### config.mk
export PLATFORM = asap7
export DESIGN_NAME = dct_1d_8pt_flat
export DESIGN_NICKNAME = d
export VERILOG_FILES = /design/src/rtl/jenc_dct_pkg.sv /design/src/rtl/dct_1d_8pt_if.sv /design/src/rtl/dct_cmul4.sv /design/src/rtl/dct_1d_8pt.sv /design/src/flat_wrapper.sv
export SDC_FILE = /design/constraint.sdc
export NUM_CORES = 2
export LEC_CHECK = 0
export ABC_AREA = 0
export BUFFER_PORTS_ARGS = -buffer_cell BUFx4_ASAP7_75t_R
export CAP_MARGIN = 20
export CORE_AREA = 0.5 0.5 47.1 47.3
export CORNER = BC
export CTS_BUF_LIST = BUFx8_ASAP7_75t_R BUFx16f_ASAP7_75t_R
export DETAILED_ROUTE_END_ITERATION = 12
export DIE_AREA = 0 0 47.6 47.8
export GPL_TIMING_DRIVEN = 0
export PLACE_DENSITY_LB_ADDON = 0.25
export SLEW_MARGIN = 20
export SYNTH_ARGS = -nofsm -noshare
export SYNTH_HDL_FRONTEND = slang
export SYNTH_SLANG_ARGS = --single-unit
### constraint.sdc
# times in ps, capacitances in fF
create_clock -name clk -period 620 [get_ports clk]
set_clock_uncertainty 20 [all_clocks]
set_input_delay 62 -clock clk [delete_from_list [all_inputs] [get_ports clk]]
set_output_delay 62 -clock clk [all_outputs]
set_load 1 [all_outputs]
### src/rtl/jenc_dct_pkg.sv
// Shared types, cosine table and rounding helper for the 8-point DCT stages.
package jenc_dct_pkg;

  typedef logic [2:0] idx_t;

  // Row/column tag that travels alongside the data through the pipeline.
  typedef struct packed {
    logic v;
    idx_t cnt;
  } tag_t;

  // C[k][n] = round(2^12 * 0.5 * c(k) * cos((2n+1)k*pi/16)), n = 0..3.
  // Points n = 4..7 are the mirror images, folded in by the butterfly.
  localparam int C_TAB_CW = 12;
  localparam int C_TAB [8][4] = '{
    '{ 1448,  1448,  1448,  1448},
    '{ 2009,  1703,  1138,   400},
    '{ 1892,   784,  -784, -1892},
    '{ 1703,  -400, -2009, -1138},
    '{ 1448, -1448, -1448,  1448},
    '{ 1138, -2009,   400,  1703},
    '{  784, -1892,  1892,  -784},
    '{  400, -1138,  1703, -2009}
  };

  // Table entry rescaled to cw fractional bits (round half up when narrowing).
  function automatic int dct_coef(input int k, input int n, input int cw);
    int c;
    c = C_TAB[k][n];
    if (cw >= C_TAB_CW) return c <<< (cw - C_TAB_CW);
    return (c + (1 <<< (C_TAB_CW - cw - 1))) >>> (C_TAB_CW - cw);
  endfunction

  // Drop cw fractional bits with round-half-up, then clamp to ow signed bits.
  function automatic longint dct_round_sat(input longint acc, input int cw, input int ow);
    longint r;
    longint hi;
    longint lo;
    r  = (acc + (longint'(1) <<< (cw - 1))) >>> cw;
    hi = (longint'(1) <<< (ow - 1)) - 1;
    lo = -(longint'(1) <<< (ow - 1));
    if (r > hi) return hi;
    if (r < lo) return lo;
    return r;
  endfunction

endpackage

### src/rtl/dct_1d_8pt_if.sv
// Vector/cnt/valid/hold stream bundle for one DCT stage (input and output side).
interface dct_1d_8pt_if
  import jenc_dct_pkg::*;
#(
  parameter int IW = 9,
  parameter int OW = 13
);
  logic signed [IW-1:0] d [8];
  idx_t                 d_cnt;
  logic                 d_valid;
  logic                 d_hold;
  logic signed [OW-1:0] q [8];
  idx_t                 q_cnt;
  logic                 q_valid;
  logic                 q_hold;

  // The DCT stage itself.
  modport slave (
    input  d, d_cnt, d_valid, q_hold,
    output d_hold, q, q_cnt, q_valid
  );

  // Whatever feeds the stage and drains its output.
  modport master (
    output d, d_cnt, d_valid, q_hold,
    input  d_hold, q, q_cnt, q_valid
  );
endinterface

### src/rtl/dct_cmul4.sv
// One DCT output: 4-term constant dot product (S2 products, S3 sum/round/saturate).
module dct_cmul4
  import jenc_dct_pkg::*;
#(
  parameter int K  = 0,
  parameter int IW = 9,
  parameter int OW = 13,
  parameter int CW = 12
) (
  input  logic                 clk,
  input  logic                 resetn,
  input  logic                 en_i,
  input  logic signed [IW:0]   x_i [4],
  output logic signed [OW-1:0] y_o
);
  localparam int PW = IW + 1 + CW + 1;
  localparam int AW = PW + 2;

  localparam logic signed [CW+1:0] COEF [4] = '{
    (CW+2)'(dct_coef(K, 0, CW)),
    (CW+2)'(dct_coef(K, 1, CW)),
    (CW+2)'(dct_coef(K, 2, CW)),
    (CW+2)'(dct_coef(K, 3, CW))
  };

  logic signed [PW-1:0] p_d [4];
  logic signed [PW-1:0] p_q [4];
  logic signed [AW-1:0] acc;
  logic signed [OW-1:0] y_d;
  logic signed [OW-1:0] y_q;

  // Constant products; multiplies by fixed coefficients reduce to shift-add trees.
  always_comb begin
    for (int unsigned n = 0; n < 4; n++) begin
      p_d[n] = PW'(x_i[n]) * PW'(COEF[n]);
    end
  end

  // Sum with two guard bits, then round and saturate to the output width.
  always_comb begin
    acc = AW'(p_q[0]) + AW'(p_q[1]) + AW'(p_q[2]) + AW'(p_q[3]);
    y_d = OW'(dct_round_sat(longint'(acc), CW, OW));
  end

  // S2/S3 registers, frozen while the pipeline is stalled.
  always_ff @(posedge clk) begin
    if (!resetn) begin
      p_q <= '{default: '0};
      y_q <= '0;
    end else if (en_i) begin
      p_q <= p_d;
      y_q <= y_d;
    end
  end

  assign y_o = y_q;

endmodule

### src/rtl/dct_1d_8pt.sv
// Pipelined 8-point forward DCT-II: butterfly, constant products, round/saturate.
module dct_1d_8pt
  import jenc_dct_pkg::*;
#(
  parameter int IW = 9,
  parameter int OW = 13,
  parameter int CW = 12
) (
  input logic          clk,
  input logic          resetn,
  dct_1d_8pt_if.slave  io
);
  logic                 en;
  logic signed [IW:0]   s_d [4];
  logic signed [IW:0]   e_d [4];
  logic signed [IW:0]   s_q [4];
  logic signed [IW:0]   e_q [4];
  tag_t                 tag1_q;
  tag_t                 tag2_q;
  tag_t                 tag3_q;
  logic signed [OW-1:0] y [8];

  // Single global enable; upstream is held off during stalls and reset.
  always_comb begin
    en        = ~io.q_hold;
    io.d_hold = io.q_hold | ~resetn;
  end

  // Even/odd butterfly on mirrored sample pairs.
  always_comb begin
    for (int unsigned n = 0; n < 4; n++) begin
      s_d[n] = (IW+1)'(io.d[n]) + (IW+1)'(io.d[7-n]);
      e_d[n] = (IW+1)'(io.d[n]) - (IW+1)'(io.d[7-n]);
    end
  end

  // S1 data registers and the valid/index tag pipeline (3 stages).
  always_ff @(posedge clk) begin
    if (!resetn) begin
      s_q    <= '{default: '0};
      e_q    <= '{default: '0};
      tag1_q <= '0;
      tag2_q <= '0;
      tag3_q <= '0;
    end else if (en) begin
      s_q    <= s_d;
      e_q    <= e_d;
      tag1_q <= '{v: io.d_valid, cnt: io.d_cnt};
      tag2_q <= tag1_q;
      tag3_q <= tag2_q;
    end
  end

  for (genvar k = 0; k < 8; k++) begin : g_coef
    if (k % 2 == 0) begin : g_even
      dct_cmul4 #(.K(k), .IW(IW), .OW(OW), .CW(CW)) u_cmul (
        .clk    (clk),
        .resetn (resetn),
        .en_i   (en),
        .x_i    (s_q),
        .y_o    (y[k])
      );
    end else begin : g_odd
      dct_cmul4 #(.K(k), .IW(IW), .OW(OW), .CW(CW)) u_cmul (
        .clk    (clk),
        .resetn (resetn),
        .en_i   (en),
        .x_i    (e_q),
        .y_o    (y[k])
      );
    end
  end

  // Output bundle straight from the final-stage registers.
  always_comb begin
    io.q       = y;
    io.q_cnt   = tag3_q.cnt;
    io.q_valid = tag3_q.v;
  end

endmodule

### src/flat_wrapper.sv
// flat-port wrapper written by rule: the top's interface ports become plain ports
module dct_1d_8pt_flat import jenc_dct_pkg::*;
#(
  parameter int IW = 9,
  parameter int OW = 13,
  parameter int CW = 12
)
  (clk, resetn, io_d, io_d_cnt, io_d_valid, io_q_hold, io_d_hold, io_q, io_q_cnt, io_q_valid);
  dct_1d_8pt_if #(.IW(IW), .OW(OW)) io_i ();
  input logic clk;
  input logic resetn;
  input wire logic [$bits(io_i.d)-1:0] io_d;
  input wire logic [$bits(io_i.d_cnt)-1:0] io_d_cnt;
  input wire logic [$bits(io_i.d_valid)-1:0] io_d_valid;
  input wire logic [$bits(io_i.q_hold)-1:0] io_q_hold;
  output wire logic [$bits(io_i.d_hold)-1:0] io_d_hold;
  output wire logic [$bits(io_i.q)-1:0] io_q;
  output wire logic [$bits(io_i.q_cnt)-1:0] io_q_cnt;
  output wire logic [$bits(io_i.q_valid)-1:0] io_q_valid;
  assign io_i.d = {>>{io_d}};
  assign io_i.d_cnt = io_d_cnt;
  assign io_i.d_valid = io_d_valid;
  assign io_i.q_hold = io_q_hold;
  assign io_d_hold = io_i.d_hold;
  assign io_q = {>>{io_i.q}};
  assign io_q_cnt = io_i.q_cnt;
  assign io_q_valid = io_i.q_valid;
  dct_1d_8pt #(.IW(IW), .OW(OW), .CW(CW)) u_core (.clk(clk), .resetn(resetn), .io(io_i));
endmodule
### asap7_excerpts/config.mk
# Excerpt of asap7/config.mk
# A value set with ?= is a default, which the design's own settings replace.
export DONT_USE_CELLS          = *x1p*_ASAP7* *xp*_ASAP7*
export DONT_USE_CELLS          += SDF* ICG*
export MIN_ROUTING_LAYER       ?= M2
export MIN_CLK_ROUTING_LAYER   ?= M4
export MAX_ROUTING_LAYER       ?= M7
### asap7_excerpts/tech.lef
# Excerpt of asap7/lef/asap7_tech_1x_201209.lef
LAYER M1
  TYPE ROUTING ;
  DIRECTION VERTICAL ;
  PITCH 0.036 ;
  WIDTH 0.018 ;
END M1
LAYER M2
  TYPE ROUTING ;
  DIRECTION HORIZONTAL ;
  WIDTH 0.018 ;
  PITCH 0.045 0.036 ;
END M2
LAYER M3
  TYPE ROUTING ;
  DIRECTION VERTICAL ;
  PITCH 0.036 ;
  WIDTH 0.018 ;
END M3
LAYER M4
  TYPE ROUTING ;
  DIRECTION HORIZONTAL ;
  PITCH 0.048 ;
  WIDTH 0.024 ;
END M4
LAYER M5
  TYPE ROUTING ;
  DIRECTION VERTICAL ;
  PITCH 0.048 ;
  WIDTH 0.024 ;
END M5
LAYER M6
  TYPE ROUTING ;
  DIRECTION HORIZONTAL ;
  PITCH 0.064 ;
  WIDTH 0.032 ;
END M6
LAYER M7
  TYPE ROUTING ;
  DIRECTION VERTICAL ;
  PITCH 0.064 ;
  WIDTH 0.032 ;
  TYPE ROUTING ;
  DIRECTION VERTICAL ;
END M7
# Excerpt of asap7/lef/asap7sc7p5t_28_R_1x_220121a.lef
SITE asap7sc7p5t
  CLASS CORE ;
  SIZE 0.054 BY 0.270 ;
END asap7sc7p5t
### asap7_excerpts/setRC.tcl
# Excerpt of asap7/setRC.tcl
# kohm/um and fF/um, for estimates until the routed wires are extracted.
set_layer_rc -layer M2 -resistance 4.62311E-02 -capacitance 1.84542E-01
set_layer_rc -layer M3 -resistance 3.63251E-02 -capacitance 1.53955E-01
set_layer_rc -layer M4 -resistance 2.03083E-02 -capacitance 1.89434E-01
set_layer_rc -layer M5 -resistance 1.93005E-02 -capacitance 1.71593E-01
set_layer_rc -layer M6 -resistance 1.18619E-02 -capacitance 1.76146E-01
set_layer_rc -layer M7 -resistance 1.25311E-02 -capacitance 1.47030E-01
set_wire_rc -signal -resistance 3.23151E-02 -capacitance 1.73323E-01
set_wire_rc -clock -resistance 5.13971E-02 -capacitance 1.44549E-01
### asap7_excerpts/cells.lib
/* An excerpt, not the whole library; the values are those that the flow read. It holds, for a
   selection of cell families, the type with the most instances after synthesis. It also covers part
   of the worst setup path after synthesis. Some of that path's arcs have their delay table, with
   only the index points near the path's slews and loads. Where several tables fit an arc's edges,
   the slowest sets its delay; tables that set no delay on this path are left out. Further tables
   are examples, with their first few index points only. Units and nominal conditions, the same in
   each file, are given once. Everything else is left out. */
/* asap7/lib/NLDM/asap7sc7p5t_INVBUF_RVT_FF_nldm_220122.lib.gz */
library (asap7sc7p5t_INVBUF_RVT_FF_nldm_211120) {
  delay_model : table_lookup;
  capacitive_load_unit (1,ff);
  leakage_power_unit : "1pW";
  time_unit : "1ps";
  voltage_unit : "1V";
  nom_temperature : 0;
  nom_voltage : 0.77;
  operating_conditions (PVT_0P77V_0C) {
    process : 1;
    temperature : 0;
    voltage : 0.77;
  }
  lu_table_template (delay_template_7x7_x1) {
    variable_1 : input_net_transition;
    variable_2 : total_output_net_capacitance;
  }
  cell (BUFx2_ASAP7_75t_R) {
    area : 0.0729;
    pin (Y) {
      direction : output;
      function : "A";
      timing () {
        related_pin : "A";
        timing_sense : positive_unate;
        timing_type : combinational;
        cell_fall (delay_template_7x7_x1) {
          index_1 ("20, 40");
          index_2 ("2.88, 5.76, 11.52");
          values ( \
            "20.3794, 24.1683, 31.066", \
            "25.2633, 29.1814, 36.1697" \
          );
        }
      }
    }
    pin (A) {
      direction : input;
      capacitance : 0.577042;
    }
  }
  cell (INVx1_ASAP7_75t_R) {
    area : 0.04374;
    leakage_power () {
      value : 32.6162;
    }
    pin (Y) {
      direction : output;
      function : "!A";
      timing () {
        related_pin : "A";
        timing_sense : negative_unate;
        timing_type : combinational;
        cell_rise (delay_template_7x7_x1) {
          index_1 ("20, 40, 80");
          index_2 ("2.88, 5.76, 11.52");
          values ( \
            "16.0743, 23.6779, 38.7117", \
            "21.4407, 30.6086, 45.8807", \
            "28.861, 41.2033, 59.6935" \
          );
        }
      }
    }
    pin (A) {
      direction : input;
      capacitance : 0.683716;
    }
  }
}
/* asap7/lib/NLDM/asap7sc7p5t_SIMPLE_RVT_FF_nldm_211120.lib.gz */
library (asap7sc7p5t_SIMPLE_RVT_FF_nldm_250407) {
  lu_table_template (delay_template_7x7) {
    variable_1 : input_net_transition;
    variable_2 : total_output_net_capacitance;
  }
  power_lut_template (power_template_7x7) {
    variable_1 : input_transition_time;
    variable_2 : total_output_net_capacitance;
  }
  cell (FAx1_ASAP7_75t_R) {
    area : 0.20412;
    cell_leakage_power : 145.43;
    leakage_power () {
      value : 145.43;
    }
    pin (CON) {
      direction : output;
      function : "(!A * !B) + (!A * !CI) + (!B * !CI)";
      timing () {
        related_pin : "B";
        timing_sense : negative_unate;
        timing_type : combinational;
        when : "(!A * CI)";
        cell_rise (delay_template_7x7) {
          index_1 ("10, 20");
          index_2 ("1.44, 2.88");
          values ( \
            "20.2073, 27.7432", \
            "23.1567, 30.7468" \
          );
        }
      }
      internal_power () {
        related_pin : "CI";
        rise_power (power_template_7x7) {
          index_1 ("5, 10, 20");
          index_2 ("0.72, 1.44, 2.88");
          values ( \
            "0.563796, 0.567679, 0.570539", \
            "0.555499, 0.561588, 0.566847", \
            "0.542444, 0.551325, 0.55994" \
          );
        }
      }
    }
    pin (SN) {
      direction : output;
      function : "(A * B * !CI) + (A * !B * CI) + (!A * B * CI) + (!A * !B * !CI)";
    }
    pin (A) {
      direction : input;
      capacitance : 2.04328;
    }
    pin (B) {
      direction : input;
      capacitance : 2.24198;
    }
    pin (CI) {
      direction : input;
      capacitance : 1.65129;
    }
  }
  cell (NAND2x1_ASAP7_75t_R) {
    area : 0.08748;
    cell_leakage_power : 73.0228;
    leakage_power () {
      value : 73.0228;
    }
    pin (Y) {
      direction : output;
      function : "(!A) + (!B)";
    }
    pin (A) {
      direction : input;
      capacitance : 1.07898;
    }
    pin (B) {
      direction : input;
      capacitance : 1.08055;
    }
  }
  cell (XNOR2x2_ASAP7_75t_R) {
    area : 0.16038;
    cell_leakage_power : 154.365;
    leakage_power () {
      value : 154.365;
    }
    pin (Y) {
      direction : output;
      function : "(A * B) + (!A * !B)";
      timing () {
        related_pin : "A";
        timing_sense : non_unate;
        timing_type : combinational;
        cell_rise (delay_template_7x7) {
          index_1 ("40, 80, 160, 320");
          index_2 ("1.44, 2.88, 5.76, 11.52");
          values ( \
            "26.8231, 29.0927, 33.1683, 40.911", \
            "31.0096, 33.2846, 37.3655, 45.1078", \
            "37.1066, 39.3993, 43.4907, 51.2607", \
            "45.9423, 48.2674, 52.3752, 60.1464" \
          );
        }
      }
    }
    pin (A) {
      direction : input;
      capacitance : 1.08224;
    }
    pin (B) {
      direction : input;
      capacitance : 1.01434;
    }
  }
}
/* asap7/lib/NLDM/asap7sc7p5t_SEQ_RVT_FF_nldm_220123.lib */
library (asap7sc7p5t_SEQ_RVT_FF_nldm_220123) {
  lu_table_template (delay_template_7x7) {
    variable_1 : input_net_transition;
    variable_2 : total_output_net_capacitance;
  }
  cell (DFFHQNx1_ASAP7_75t_R) {
    area : 0.2916;
    leakage_power () {
      value : 150.698;
    }
    pin (QN) {
      direction : output;
      function : "IQN";
      timing () {
        related_pin : "CLK";
        timing_sense : non_unate;
        timing_type : rising_edge;
        cell_fall (delay_template_7x7) {
          index_1 ("5, 10, 20");
          index_2 ("0.72, 1.44, 2.88");
          values ( \
            "32.221, 35.789, 41.5655", \
            "33.746, 37.3171, 43.095", \
            "36.461, 40.0331, 45.8049" \
          );
        }
      }
    }
    pin (CLK) {
      direction : input;
      capacitance : 0.52201;
    }
    pin (D) {
      direction : input;
      capacitance : 0.62135;
    }
    ff (IQN,IQNN) {
      clocked_on : "CLK";
      next_state : "!D";
    }
  }
}
## The excerpt's cells in the synthesized netlist

Cells by type:

| cell type | number | area of all instances (um2) |
|---|---|---|
| INVx1 | 1358 | 59.399 |
| XNOR2x2 | 1077 | 172.729 |
| FAx1 | 944 | 192.689 |
| DFFHQNx1 | 647 | 188.665 |
| NAND2x1 | 628 | 54.937 |
| BUFx2 | 559 | 40.751 |
| other types (37) | 4413 | 499.788 |
| total | 9626 | 1208.959 |

## Slew, load and delay along the worst setup path after synthesis

No wires, ideal clock.

| start of the path | value |
|---|---|
| path type | register to register |
| clock arrival at the launching flip-flop | 0.0 ps |

Arc by arc:

| cell type | pins | edges | input transition (ps) | load (fF) | cell delay (ps) |
|---|---|---|---|---|---|
| DFFHQNx1 | CLK to QN | rise to fall | 0.0 | 2.62 | 39.0 |
| BUFx2 | A to Y | fall to fall | 23.4 | 8.36 | 28.1 |
| INVx1 | A to Y | fall to rise | 23.8 | 8.41 | 31.9 |
| FAx1 | A to SN | rise to fall | 52.9 | 10.07 | 154.7 |
| XNOR2x2 | A to Y | fall to rise | 141.8 | 3.71 | 39.2 |
| XNOR2x2 | B to Y | rise to fall | 18.2 | 2.24 | 28.8 |
| FAx1 | B to CON | fall to rise | 11.2 | 2.24 | 24.8 |
| FAx1 | CON to SN | rise to fall | 41.5 | 1.65 | 19.0 |
| FAx1 | CI to CON | fall to rise | 32.6 | 3.72 | 37.9 |
| FAx1 | CON to SN | rise to fall | 59.7 | 3.00 | 28.1 |
| INVx1 | A to Y | fall to rise | 51.6 | 3.54 | 25.9 |
| NAND2x1 | A to Y | rise to fall | 32.7 | 1.08 | 9.6 |
| MAJx2 | C to Y | fall to fall | 11.1 | 1.08 | 20.4 |
| MAJx2 | C to Y | fall to fall | 9.2 | 1.08 | 20.0 |
| MAJx2 | C to Y | fall to fall | 9.2 | 1.08 | 20.0 |
| MAJx2 | C to Y | fall to fall | 8.1 | 1.08 | 19.7 |
| MAJx2 | C to Y | fall to fall | 8.1 | 1.08 | 19.7 |
| MAJx2 | C to Y | fall to fall | 9.2 | 2.16 | 21.9 |
| MAJx2 | C to Y | fall to fall | 11.5 | 1.08 | 20.6 |
| MAJx2 | C to Y | fall to fall | 8.9 | 0.92 | 19.6 |
| XNOR2x2 | B to Y | fall to rise | 7.7 | 0.57 | 19.7 |
| OA211x2 | A2 to Y | rise to rise | 6.4 | 0.62 | 17.6 |

| at the end point | value |
|---|---|
| data arrival time | 666.0 ps |
| data required time | 584.8 ps |
| slack | -81.2 ps |

==> impl_metrics.env <==
export IMPL_critPathMaxFanout=5
export IMPL_synth_async_sr_flop_share_pct=0
export IMPL_n_antenna_cell=0
export IMPL_fill_cells=11100
export IMPL_switching_share_pct=42.8
export IMPL_nets=11100
export IMPL_end_kind="flop"
export IMPL_place_inst=10200
export IMPL_tritoncts="built"
export IMPL_synth_compound_area_share_pct=17.1
export IMPL_place_area_sq_um=1240
export IMPL_violations="negative setup slack"
export IMPL_root_buffer="BUFx16f"
export IMPL_critical_path_class="reg2reg"
export IMPL_min_path_cells=3
export IMPL_fin_ws_ps=-6.00
export IMPL_die_x_um=47.6
export IMPL_hold_violations=0
export IMPL_clkPwrFrac_pct=6.7
export IMPL_cp_data_arrival_time_ps=667
export IMPL_die_h_um=47.8
export IMPL_r2r_worst_path_cells=18
export IMPL_synth_cell_type_count=43
export IMPL_p_switching_mw=8.94
export IMPL_synthToLayoutAreaGrowth_pct=5.96
export IMPL_startpoint_type="flop"
export IMPL_synth_xor_area_share_pct=21.9
export IMPL_ys_seq_area_share_pct=15.6
export IMPL_first_pass_iters=6
export IMPL_rows=173
export IMPL_post_route_min_period_ps=626
export IMPL_wl_m4_mm=6.30
export IMPL_critPathMostFrequentCell="AO32x1"
export IMPL_antenna_left=0
export IMPL_synth_comb_area_leader="XOR/XNOR gates"
export IMPL_cts_buffers=39
export IMPL_wl_m3_mm=18.3
export IMPL_viasPerCell=8.81
export IMPL_pwr_share_comb_pct=81.0
export IMPL_wire_per_inst_um=3.61
export IMPL_min_to="u_core.s_q[26]"
export IMPL_dieArea_sq_um=2280
export IMPL_seq_power_share_pct=12.3
export IMPL_crit_chain="INVx1 -> FAx1 -> FAx1 -> BUFx3 -> XOR2x2 -> AND5x1 -> AO221x1 -> AO21x1 -> AO32x1 -> AO32x1 -> AO32x1 -> AO32x1 -> OA21x2 -> AO21x1 -> AO32x1 -> AO32x1 -> XNOR2x2 -> OA211x2"
export IMPL_ys_warnings_count=1
export IMPL_grt_pass1_wl_mm=52.5
export IMPL_clkLatencyLatePin_ps=76
export IMPL_final_cells=10500
export IMPL_initial_core_util_pct=55.6
export IMPL_critPathBufInv=2
export IMPL_syn_inst=9626
export IMPL_clock_path_buffers=3
export IMPL_max_cap_violations=0
export IMPL_final_max_slew_violation_count=0
export IMPL_worst_pin_slew_ps=137
export IMPL_yosysTopAreaCellShare_pct=15.9
export IMPL_cts_htree_levels=2
export IMPL_p_per_area_nw_per_um2=16300
export IMPL_drc=0
export IMPL_num_io_pins=188
export IMPL_synth_nets=10600
export IMPL_cp_top_family="compound AO/OA/AOI/OAI gates"
export IMPL_timing_setup_tns_ps=-9.24
export IMPL_fmaxAchievable_ghz=1.60
export IMPL_ys_ff_latch=647
export IMPL_dp_final_hpwl_mm=31.7
export IMPL_finalCritPeriodShare_pct=101
export IMPL_path_clk_slew_ps=18
export IMPL_status="complete, but fails checks"
export IMPL_cp_slowest_stage_delay_ps=83
export IMPL_fin_area_sq_um=1280
export IMPL_layout_drive_gt1_share_pct=47.0
export IMPL_route_layer_m2_wl_mm=10.8
export IMPL_synth_area_leader_cell="FAx1"
export IMPL_synthAdderAreaFrac_pct=21.6
export IMPL_drt_iter0_drc=2355
export IMPL_port_buffers=187
export IMPL_rr_endpoint="u_core.g_coef[3].g_odd.u_cmul.y_o[10]"
export IMPL_grt_overflow=0
export IMPL_ir_drop_uv=5540
export IMPL_synthTopCellsByCount="INVx1 (1,358), XNOR2x2 (1,077), FAx1 (944)"
export IMPL_min_from="io_d[15]"
export IMPL_yosys_top_cells_area="FAx1 (16%), DFFHQNx1 (16%), XNOR2x2 (14%)"
export IMPL_globalplace_congestion=0.709
export IMPL_multi_input_area_sq_um=921
export IMPL_holdCritPathClass="in2reg"
export IMPL_internal_power_mw=12.0
export IMPL_core_area_sq_um=2170
export IMPL_finalSetupViolations=2
export IMPL_top_layer_used="M7"
export IMPL_synth_area_sq_um=1210
export IMPL_power_leakage_nw=959
export IMPL_critPathSlowestCell="FAx1"
export IMPL_clock_sinks=647
export IMPL_wirelength_mm=37.9
export IMPL_finalPower_mw=20.9
export IMPL_yosys_area_share_simple_pct=15.5
export IMPL_r2r_start="u_core.g_coef[3].g_odd.u_cmul.p_q[52]"
export IMPL_grt_max_degree=25
export IMPL_grt_usage_pct=19.5
export IMPL_syn_avg_cell_area_sq_um=0.126
export IMPL_via_count=92600
export IMPL_synth_ff_type="DFFHQNx1"
export IMPL_seqCellArea_sq_um=189
export IMPL_required_ps=661
export IMPL_grt_pass1_vias=79800
export IMPL_synth_most_common_cell="INVx1"
export IMPL_rsz0062_at_grt="true"
export IMPL_max_slew_margin_rel_pct=57.1
export IMPL_fin_util_pct=58.9
export IMPL_reg2reg_slack_ps=-6
[cells in the final DEF (no fill, tap or decap), types with 15 or more instances in the layout]
master | netlist | routed
INVx1 | 1358 | 1341
XNOR2x2 | 1077 | 1077
FAx1 | 944 | 944
NAND2x1 | 628 | 624
DFFHQNx1 | 647 | 613
XOR2x2 | 572 | 572
MAJx2 | 524 | 524
BUFx2 | 559 | 486
AND2x2 | 486 | 485
AO21x1 | 488 | 484
OA211x2 | 432 | 432
NOR2x1 | 290 | 286
OA21x2 | 259 | 259
OR2x2 | 241 | 241
BUFx3 | 0 | 238
OR3x1 | 203 | 203
AND3x1 | 191 | 191
BUFx4 | 0 | 187
AO22x1 | 163 | 162
AO32x1 | 135 | 135
OAI21x1 | 70 | 70
AO221x1 | 61 | 61
AOI21x1 | 53 | 53
OAI22x1 | 46 | 46
BUFx16f | 0 | 44
DFFHQNx2 | 0 | 32
OA22x2 | 30 | 30
OR4x1 | 26 | 26
AND4x1 | 25 | 25
AOI22x1 | 25 | 25
INVx2 | 1 | 20
AOI211x1 | 18 | 18
BUFx6f | 0 | 15
[metrics by stage]
stage	worst slack (ps)	hold slack (ps)
final	-6.00	13.7
after global routing	-16.5	9.01
after CTS	-0.275	0.593
after detailed placement	-126	15.3
after global placement	-121	14.8
after floorplan	-56.5	14.0
[kinds of logic after synthesis]
logic type,after synthesis
DFF,647
xor gates and xnor gates,1653
and+or+nand+nor,2115
buffers and inverters,1918
AOI/OAI and AO/OA,1825
adders and majority gates,1468
[area by class of cell]
type	count	share of cell area (%)
inverter	1359	4.68
sequential	647	14.8
clock buffer	51	1.20
clock inverter	20	0.298
tap	433	0.986
timing repair buffer	400	2.96
multi-input combinational	7061	71.9
buffer	540	3.24
[worst reg2reg max path, stage delays in order, from the launching register on]
cell and delay, ps:
DFFHQNx1 59, INVx1 27, FAx1 83, FAx1 76
BUFx3 24, XOR2x2 19, AND5x1 18, AO221x1 23
AO21x1 19, AO32x1 27, AO32x1 29, AO32x1 28
AO32x1 34, OA21x2 22, AO21x1 15, AO32x1 27
AO32x1 24, XNOR2x2 21, OA211x2 18
[registers in the layout, indices dropped and copies added (netlist names)]
signal	cells
u_core.g_coef.g_even.u_cmul.y_o	50
u_core.e_q	40
u_core.s_q	36
u_core.tag1_q	4
u_core.g_coef.g_odd.u_cmul.p_q	239
u_core.io.q_valid	1
u_core.g_coef.g_odd.u_cmul.y_o	48
u_core.g_coef.g_even.u_cmul.p_q	222
u_core.io.q_cnt	3
u_core.tag2_q	4
[how the worst max path moves through the flow]
stage                                           from                                    end  cells after the start
3_5_place_dp                           u_core.e_q[2]  u_core.g_coef[7].g_odd.u_cmul.p_q[18]                     21
4_1_cts                                u_core.e_q[2]  u_core.g_coef[7].g_odd.u_cmul.p_q[18]                     23
5_1_grt                               u_core.e_q[32]  u_core.g_coef[1].g_odd.u_cmul.p_q[87]                     24
3_3_place_gp                           u_core.e_q[1]  u_core.g_coef[7].g_odd.u_cmul.p_q[18]                     21
2_1_floorplan                          u_core.e_q[1]  u_core.g_coef[7].g_odd.u_cmul.p_q[18]                     21
6_report       u_core.g_coef[3].g_odd.u_cmul.p_q[52]  u_core.g_coef[3].g_odd.u_cmul.y_o[10]                     18
[power by group through the flow]
stage | Combinational [mW] | Sequential, mW | Clock [mW]
after floorplan | 14.4 | 2.54 | 0
after global placement | 16.3 | 2.61 | 0
after detailed placement | 16.4 | 2.62 | 0
after CTS | 16.7 | 2.56 | 1.39
after global routing | 17.4 | 2.57 | 1.44
final | 16.9 | 2.56 | 1.41
[routing by layer]
layer | vias to the layer above | track usage [%]
M6 | 12 | 0.352
M7 | - | 0.209
M4 | 960 | 7.51
M2 | 52600 | 40.9
M1 | 30100 | -
M5 | 68 | 7.29
M3 | 8867 | 39.6
[timing repair]
item | in CTS | in global routing
setup endpoints to repair | 99 | 40
endpoints found under the hold margin | 2 | 0
gates resized for setup | 62 | 69
hold buffers | 2 | 0
pin swaps | 60 | 72
gates cloned | 0 | 1
setup buffers | 116 | 94
No activity file was read; power rests on OpenSTA's default activity.
